===== config.mk =====
export PLATFORM = asap7
export DESIGN_NAME = bias_add_bank
export DESIGN_NICKNAME = d
export VERILOG_FILES = /design/src/rtl/bias_pkg.sv /design/src/rtl/bias_lane_sat.sv /design/src/rtl/bias_add_bank.sv
export SDC_FILE = /design/constraint.sdc
export NUM_CORES = 2
export LEC_CHECK = 0
export ABC_CLOCK_PERIOD_IN_PS = 380
export BUFFER_PORTS_ARGS = -buffer_cell BUFx2_ASAP7_75t_R
export CAP_MARGIN = 40
export CORE_ASPECT_RATIO = 0.7
export CORE_MARGIN = 1.2
export CORE_UTILIZATION = 23
export CORNER = BC
export CTS_CLUSTER_SIZE = 30
export DETAILED_ROUTE_END_ITERATION = 10
export PLACE_DENSITY = 0.44
export SYNTH_ARGS = -nofsm -noshare
export SYNTH_HDL_FRONTEND = slang
export SYNTH_HIERARCHICAL = 1
export SYNTH_MINIMUM_KEEP_SIZE = 0
export SYNTH_SLANG_ARGS = --single-unit

===== constraint.sdc =====
# times in ps, capacitances in fF
create_clock -name clk -period 380 [get_ports clk]
set_clock_uncertainty 15 [all_clocks]
set_input_delay 19 -clock clk [delete_from_list [all_inputs] [get_ports clk]]
set_output_delay 19 -clock clk [all_outputs]
set_load 10 [all_outputs]

===== src/rtl/bias_pkg.sv =====
`default_nettype none
// ============================================================================
// Module      : bias_pkg
// Description : Shared definitions for the bias_add_bank slice.
//               DATA_W          - two's-complement width of accumulator, bias
//                                 and result
//               N_LANES_DEF     - default number of lanes per beat
//               lane_t          - one signed lane
//               lane_vec_t      - packed lane array at the default lane count
//               sat_add()       - sign-extend, add and clamp to DATA_W bits
// Revision    : 1.0 - initial release
// ============================================================================
package bias_pkg;

    localparam int DATA_W      = 18;
    localparam int N_LANES_DEF = 16;

    typedef logic signed [DATA_W-1:0] lane_t;
    typedef lane_t [N_LANES_DEF-1:0]  lane_vec_t;

    localparam lane_t c_sat_max = {1'b0, {(DATA_W-1){1'b1}}};
    localparam lane_t c_sat_min = {1'b1, {(DATA_W-1){1'b0}}};

    // The (DATA_W+1)-bit sum overflowed exactly when its top two bits
    // disagree; the top bit then gives the direction of the overflow.
    function automatic lane_t sat_add(input lane_t a, input lane_t b);
        logic [DATA_W:0] s;
        s = {a[DATA_W-1], a} + {b[DATA_W-1], b};
        if (s[DATA_W] != s[DATA_W-1]) begin
            sat_add = s[DATA_W] ? c_sat_min : c_sat_max;
        end else begin
            sat_add = s[DATA_W-1:0];
        end
    endfunction

endpackage : bias_pkg
`default_nettype wire


===== src/rtl/bias_lane_sat.sv =====
`default_nettype none
// ============================================================================
// Module      : bias_lane_sat
// Description : Combinational per-lane bias add with saturation and optional
//               ReLU.
//   acc      in  DATA_W  accumulator lane
//   bias     in  DATA_W  bias for this lane
//   relu_en  in  1       clamp negative results to zero
//   res      out DATA_W  saturated (and optionally rectified) result
// Revision    : 1.0 - initial release
// ============================================================================
module bias_lane_sat
    import bias_pkg::*;
(
    input  lane_t acc,
    input  lane_t bias,
    input  logic  relu_en,
    output lane_t res
);

    lane_t w_sat;

    always_comb begin
        w_sat = sat_add(acc, bias);
        res   = (relu_en && w_sat[DATA_W-1]) ? '0 : w_sat;
    end

endmodule : bias_lane_sat
`default_nettype wire


===== src/rtl/bias_add_bank.sv =====
`default_nettype none
// ============================================================================
// Module      : bias_add_bank
// Description : Run-time loadable bias bank for a conv layer. Adds the bias
//               row of the current channel group to every lane of an
//               accumulator beat, saturates, optionally applies ReLU, and
//               delivers the result through a 2-stage valid/ready pipeline.
//   clk        in   1                 clock, rising edge
//   rst        in   1                 synchronous active-high reset
//   ld_valid   in   1                 bias write strobe
//   ld_group   in   GRP_W             target group (>= N_GROUPS ignored)
//   ld_lane    in   LANE_W            target lane
//   ld_data    in   DATA_W            bias value
//   relu_en    in   1                 clamp negative results to zero
//   in_valid   in   1                 accumulator beat valid
//   in_ready   out  1                 beat accepted when in_valid & in_ready
//   in_first   in   1                 beat is group 0 of a new pixel
//   in_data    in   N*DATA_W          packed accumulator lanes
//   out_valid  out  1                 result valid
//   out_ready  in   1                 downstream accept
//   out_data   out  N*DATA_W          packed results
//   out_group  out  GRP_W             group of out_data
// Revision    : 1.0 - initial release
// ============================================================================
module bias_add_bank
    import bias_pkg::*;
#(
    parameter int N_adder_tree = N_LANES_DEF,
    parameter int N_GROUPS     = 4,
    parameter int GRP_W        = $clog2(N_GROUPS),
    parameter int LANE_W       = $clog2(N_adder_tree)
) (
    input  logic                             clk,
    input  logic                             rst,
    input  logic                             ld_valid,
    input  logic [GRP_W-1:0]                 ld_group,
    input  logic [LANE_W-1:0]                ld_lane,
    input  logic [DATA_W-1:0]                ld_data,
    input  logic                             relu_en,
    input  logic                             in_valid,
    output logic                             in_ready,
    input  logic                             in_first,
    input  logic [N_adder_tree*DATA_W-1:0]   in_data,
    output logic                             out_valid,
    input  logic                             out_ready,
    output logic [N_adder_tree*DATA_W-1:0]   out_data,
    output logic [GRP_W-1:0]                 out_group
);

    localparam logic [GRP_W:0]   c_n_groups = (GRP_W+1)'(N_GROUPS);
    localparam logic [GRP_W-1:0] c_last_grp = GRP_W'(N_GROUPS-1);

    lane_t                       r_bias [N_GROUPS][N_adder_tree];
    logic [GRP_W-1:0]            r_grp_ptr;

    logic                        r_s1_valid;
    logic [GRP_W-1:0]            r_s1_group;
    lane_t                       r_s1_acc  [N_adder_tree];
    lane_t                       r_s1_bias [N_adder_tree];

    logic                        r_out_valid;
    logic [N_adder_tree*DATA_W-1:0] r_out_data;
    logic [GRP_W-1:0]            r_out_group;

    lane_t                       w_sum [N_adder_tree];
    logic                        w_advance;
    logic                        w_accept;
    logic                        w_ld_ok;
    logic [GRP_W-1:0]            w_used_grp;
    logic [GRP_W-1:0]            w_next_grp;

    // Whole pipeline moves as one: no skid buffer, so a stalled output
    // freezes stage 1 as well.
    always_comb begin
        w_advance  = !r_out_valid || out_ready;
        w_accept   = in_valid && w_advance;
        w_used_grp = in_first ? '0 : r_grp_ptr;
        w_next_grp = (w_used_grp == c_last_grp) ? '0 : w_used_grp + 1'b1;
        w_ld_ok    = ld_valid && ({1'b0, ld_group} < c_n_groups);
    end

    // Held high through reset; anything accepted then is discarded by reset.
    assign in_ready  = rst || w_advance;
    assign out_valid = r_out_valid;
    assign out_data  = r_out_data;
    assign out_group = r_out_group;

    // Bias memory. Stage 1 reads it in the accepting cycle, so a write to the
    // same entry in that cycle is only seen by later beats.
    always_ff @(posedge clk) begin
        if (rst) begin
            for (int g = 0; g < N_GROUPS; g++) begin
                for (int k = 0; k < N_adder_tree; k++) begin
                    r_bias[g][k] <= '0;
                end
            end
        end else if (w_ld_ok) begin
            r_bias[ld_group][ld_lane] <= ld_data;
        end
    end

    always_ff @(posedge clk) begin
        if (rst) begin
            r_grp_ptr   <= '0;
            r_s1_valid  <= 1'b0;
            r_s1_group  <= '0;
            r_out_valid <= 1'b0;
            r_out_data  <= '0;
            r_out_group <= '0;
            for (int k = 0; k < N_adder_tree; k++) begin
                r_s1_acc[k]  <= '0;
                r_s1_bias[k] <= '0;
            end
        end else begin
            if (w_accept) begin
                r_grp_ptr <= w_next_grp;
            end
            if (w_advance) begin
                r_s1_valid  <= w_accept;
                r_out_valid <= r_s1_valid;
                if (w_accept) begin
                    r_s1_group <= w_used_grp;
                    for (int k = 0; k < N_adder_tree; k++) begin
                        r_s1_acc[k]  <= in_data[k*DATA_W +: DATA_W];
                        r_s1_bias[k] <= r_bias[w_used_grp][k];
                    end
                end
                if (r_s1_valid) begin
                    r_out_group <= r_s1_group;
                    for (int k = 0; k < N_adder_tree; k++) begin
                        r_out_data[k*DATA_W +: DATA_W] <= w_sum[k];
                    end
                end
            end
        end
    end

    generate
        for (genvar k = 0; k < N_adder_tree; k++) begin : g_lane
            bias_lane_sat u_lane (
                .acc     (r_s1_acc[k]),
                .bias    (r_s1_bias[k]),
                .relu_en (relu_en),
                .res     (w_sum[k])
            );
        end
    endgenerate

endmodule : bias_add_bank
`default_nettype wire


==> reports/metrics.yaml <==
placed_cells: 14530
m3_length_um: 24780
grt_pass1_vias: 120100
grt_overflow: 0
drive_gt1_share_pct: 49.97
dr.pass1.iters: 5
synth-seq-cells: 2024
p_leak_nw: 1427
synth_cell_type_count: 50
final_max_slew_viol_count: 0
synth_top_cell_by_area: "DFFHQNx1"
yosysMostFrequentCell: "DFFHQNx1"
core-area_mm2: 0.007105
cp-start-kind: "flip-flop"
fin_crit_sh_pct: 103.8
drc_errors: 0
antenna_left: 0
place_area_mm2: 0.001745
netlist_area_mm2: 0.001639
outcome: "finished, violations left"
synth_top_area_share_pct: 36.00
crit_required_ps: 463
routed_wirelength_um: 57200
postLayoutCoreUtil_pct: 28.80
m2_length_um: 27250
num_rows: 261
wl_per_cell_um: 3.210
holdCritPathClass: "in -> reg"
hpwlAfterDp_um: 37020
worstSetupPathType: "reg -> reg"
vias: 138100
viasPerCell: 7.750
cts.path.max_buffers: 4
dr_wl_m4_um: 4234
gp_congestion: 0.5531
die_w_um: 103.3
grt_first_pass_wirelength_um: 80060
clk_pin_slew_ps: 16
power.density_mw_per_mm2: 10720
cts_tree: "done"
power_mw: 21.94
setup_slack_ps: -14.59
finalCriticalPeriod_ps: 394.6
clock.fmax_ghz: 2.534
drtIter0Drc: 2453
fillers: 31840
max-slew-margin-rel_pct: 18.02
tightestPinTransition_ps: 262.3
timing.final.hold_violations: 0
violations: "setup timing"
synth.avg_cell_area_um2: 0.1282
postLayoutCellArea_mm2: 0.002046
die_area_mm2: 0.007546
htreeDepth: 3
synth_flop_cell: "DFFHQNx1"
grt_setup_unrepaired: "yes"
final_nets: 17030
place_ws_ps: -25.21
port_buffers: 610
grt_usage_pct: 8.644
endpoint_kind: "flip-flop"
cts_buffers: 116
clk-insertion-delay-late_ps: 116
grt_max_degree: 95
yosys-top-cells-count: "2,024 x DFFHQNx1, 1,446 x AO21x1, 1,015 x INVx1"
ys_top_cells_by_area: "DFFHQNx1 36%, AO21x1 7.7%, NOR2x1 4.9%"
worst-path-max-fanout: 5
cts_sinks: 2024
tns_ps: -221.4
initial_core_util_pct: 23.08
synthToLayoutAreaGrowth_pct: 24.79
root_buffer: "BUFx24"
layout.cells.non_filler: 17820
synthArstFlopShare_pct: 0
syn_inst: 12790
fp.dieH_um: 73.04
vdd_drop_max_v: 0.005792
ys_seq_area_share_pct: 36.00
cap_violations: 0
antenna_cells: 0
setup_viol: 51
yosys_warnings: 48
hold_ws_ps: 3.422
syn_nets: 13140
worstPathArrival_ps: 478
ios: 611
==> power breakdown <==
part / switching, mW / internal (mW) / leakage [nW]
clock network: 3.28 / 4.84 / 65.2
logic: 2.69 / 2.62 / 1030
registers: 0.118 / 8.37 / 332
==> logic make-up after synthesis <==
family	Yosys count	share of synthesized area, %
AO/OA/AOI/OAI	4110	28.19
XOR/XNOR	425	4.211
adder cells (fa/ha/maj)	261	2.231
buffers and inverters	2182	8.294
flip-flops	2024	36.00
AND/OR/NAND/NOR	3789	21.08
==> path summary, 6_finish.rpt <==
| kind | slack [ps] | cells past startpoint | endpoint | startpoint |
|---|---|---|---|---|
| setup reg to reg | -15 | 16 | out_data[196] | r_s1_bias[1][41] |
| setup / recovery | -15 | 16 | out_data[196] | r_s1_bias[1][41] |
| hold / removal | 3 | 7 | r_s1_acc[1][35] | in_data[179] |
| hold reg to reg | 20 | 1 | r_s1_bias[1][125] | r_s1_bias[1][125] |
==> state kept, by name, indices dropped and copies added, names as in the netlist <==
register / flops
r_s1_group: 2
r_bias: 1152
r_grp_ptr: 2
r_s1_acc: 288
r_s1_valid: 1
out_data: 288
out_group: 2
out_valid: 1
r_s1_bias: 288
==> worst max-delay path, stage by stage, from the launching register on <==
cell      delay, ps
DFFHQNx1         43
INVx2            12
AND2x4           18
MAJx2            22
OA211x2          24
AO21x1           19
AO221x1          27
AO21x1           22
FAx1             38
BUFx3            18
OA21x2           23
OR2x2            19
AO21x1           16
OA21x2           18
NAND3x1          12
OR3x1            12
OA211x2          19
==> layout make-up <==
cell class / instances / area [um^2] / share of cell area (%)
sequential: 2024 / 590.3 / 28.85
inverter: 1019 / 45.81 / 2.239
tap: 1048 / 30.56 / 1.494
timing repair buffer: 4937 / 392.7 / 19.19
clock inverter: 39 / 6.794 / 0.3321
multi-input combinational: 8585 / 919.4 / 44.94
clock buffer: 170 / 60.43 / 2.954
==> metal layers <==
layer / up-vias / track usage (%)
M1: 52250 / -
M5: 2 / 0.8712
M4: 626 / 2.002
M6: 0 / 0
M3: 6151 / 15.75
M7: - / 0
M2: 79090 / 23.61
==> placed cells by master, fill, tap and decap left out, drive strengths merged, types with 22 or more instances in the layout <==
cell type     n
OR4          30
XNOR2       103
OA211       673
OR2         337
NAND2       141
NOR3         61
AND2        885
AO32         47
MAJ         229
BUF        5107
AO21       1452
AND4        232
AO221       325
OAI22       294
AO22        293
FA           32
AOI211       42
AOI21        34
DFFHQN     2024
OAI21       393
OR3         363
XOR2        322
OA21        486
AO31         22
NAND3        32
INV        1045
NOR2        918
AND3        739
OR5          33
==> what timing repair did <==
item                       in CTS  in global routing
resized for setup              42                110
setup endpoints to repair     151                234
cloned                          2                  7
hold buffers                 2960                 10
hold endpoints to repair     1774                  5
pin swaps                     101                210
setup buffers                  52                 54
Power figures use the tool's default switching activity.
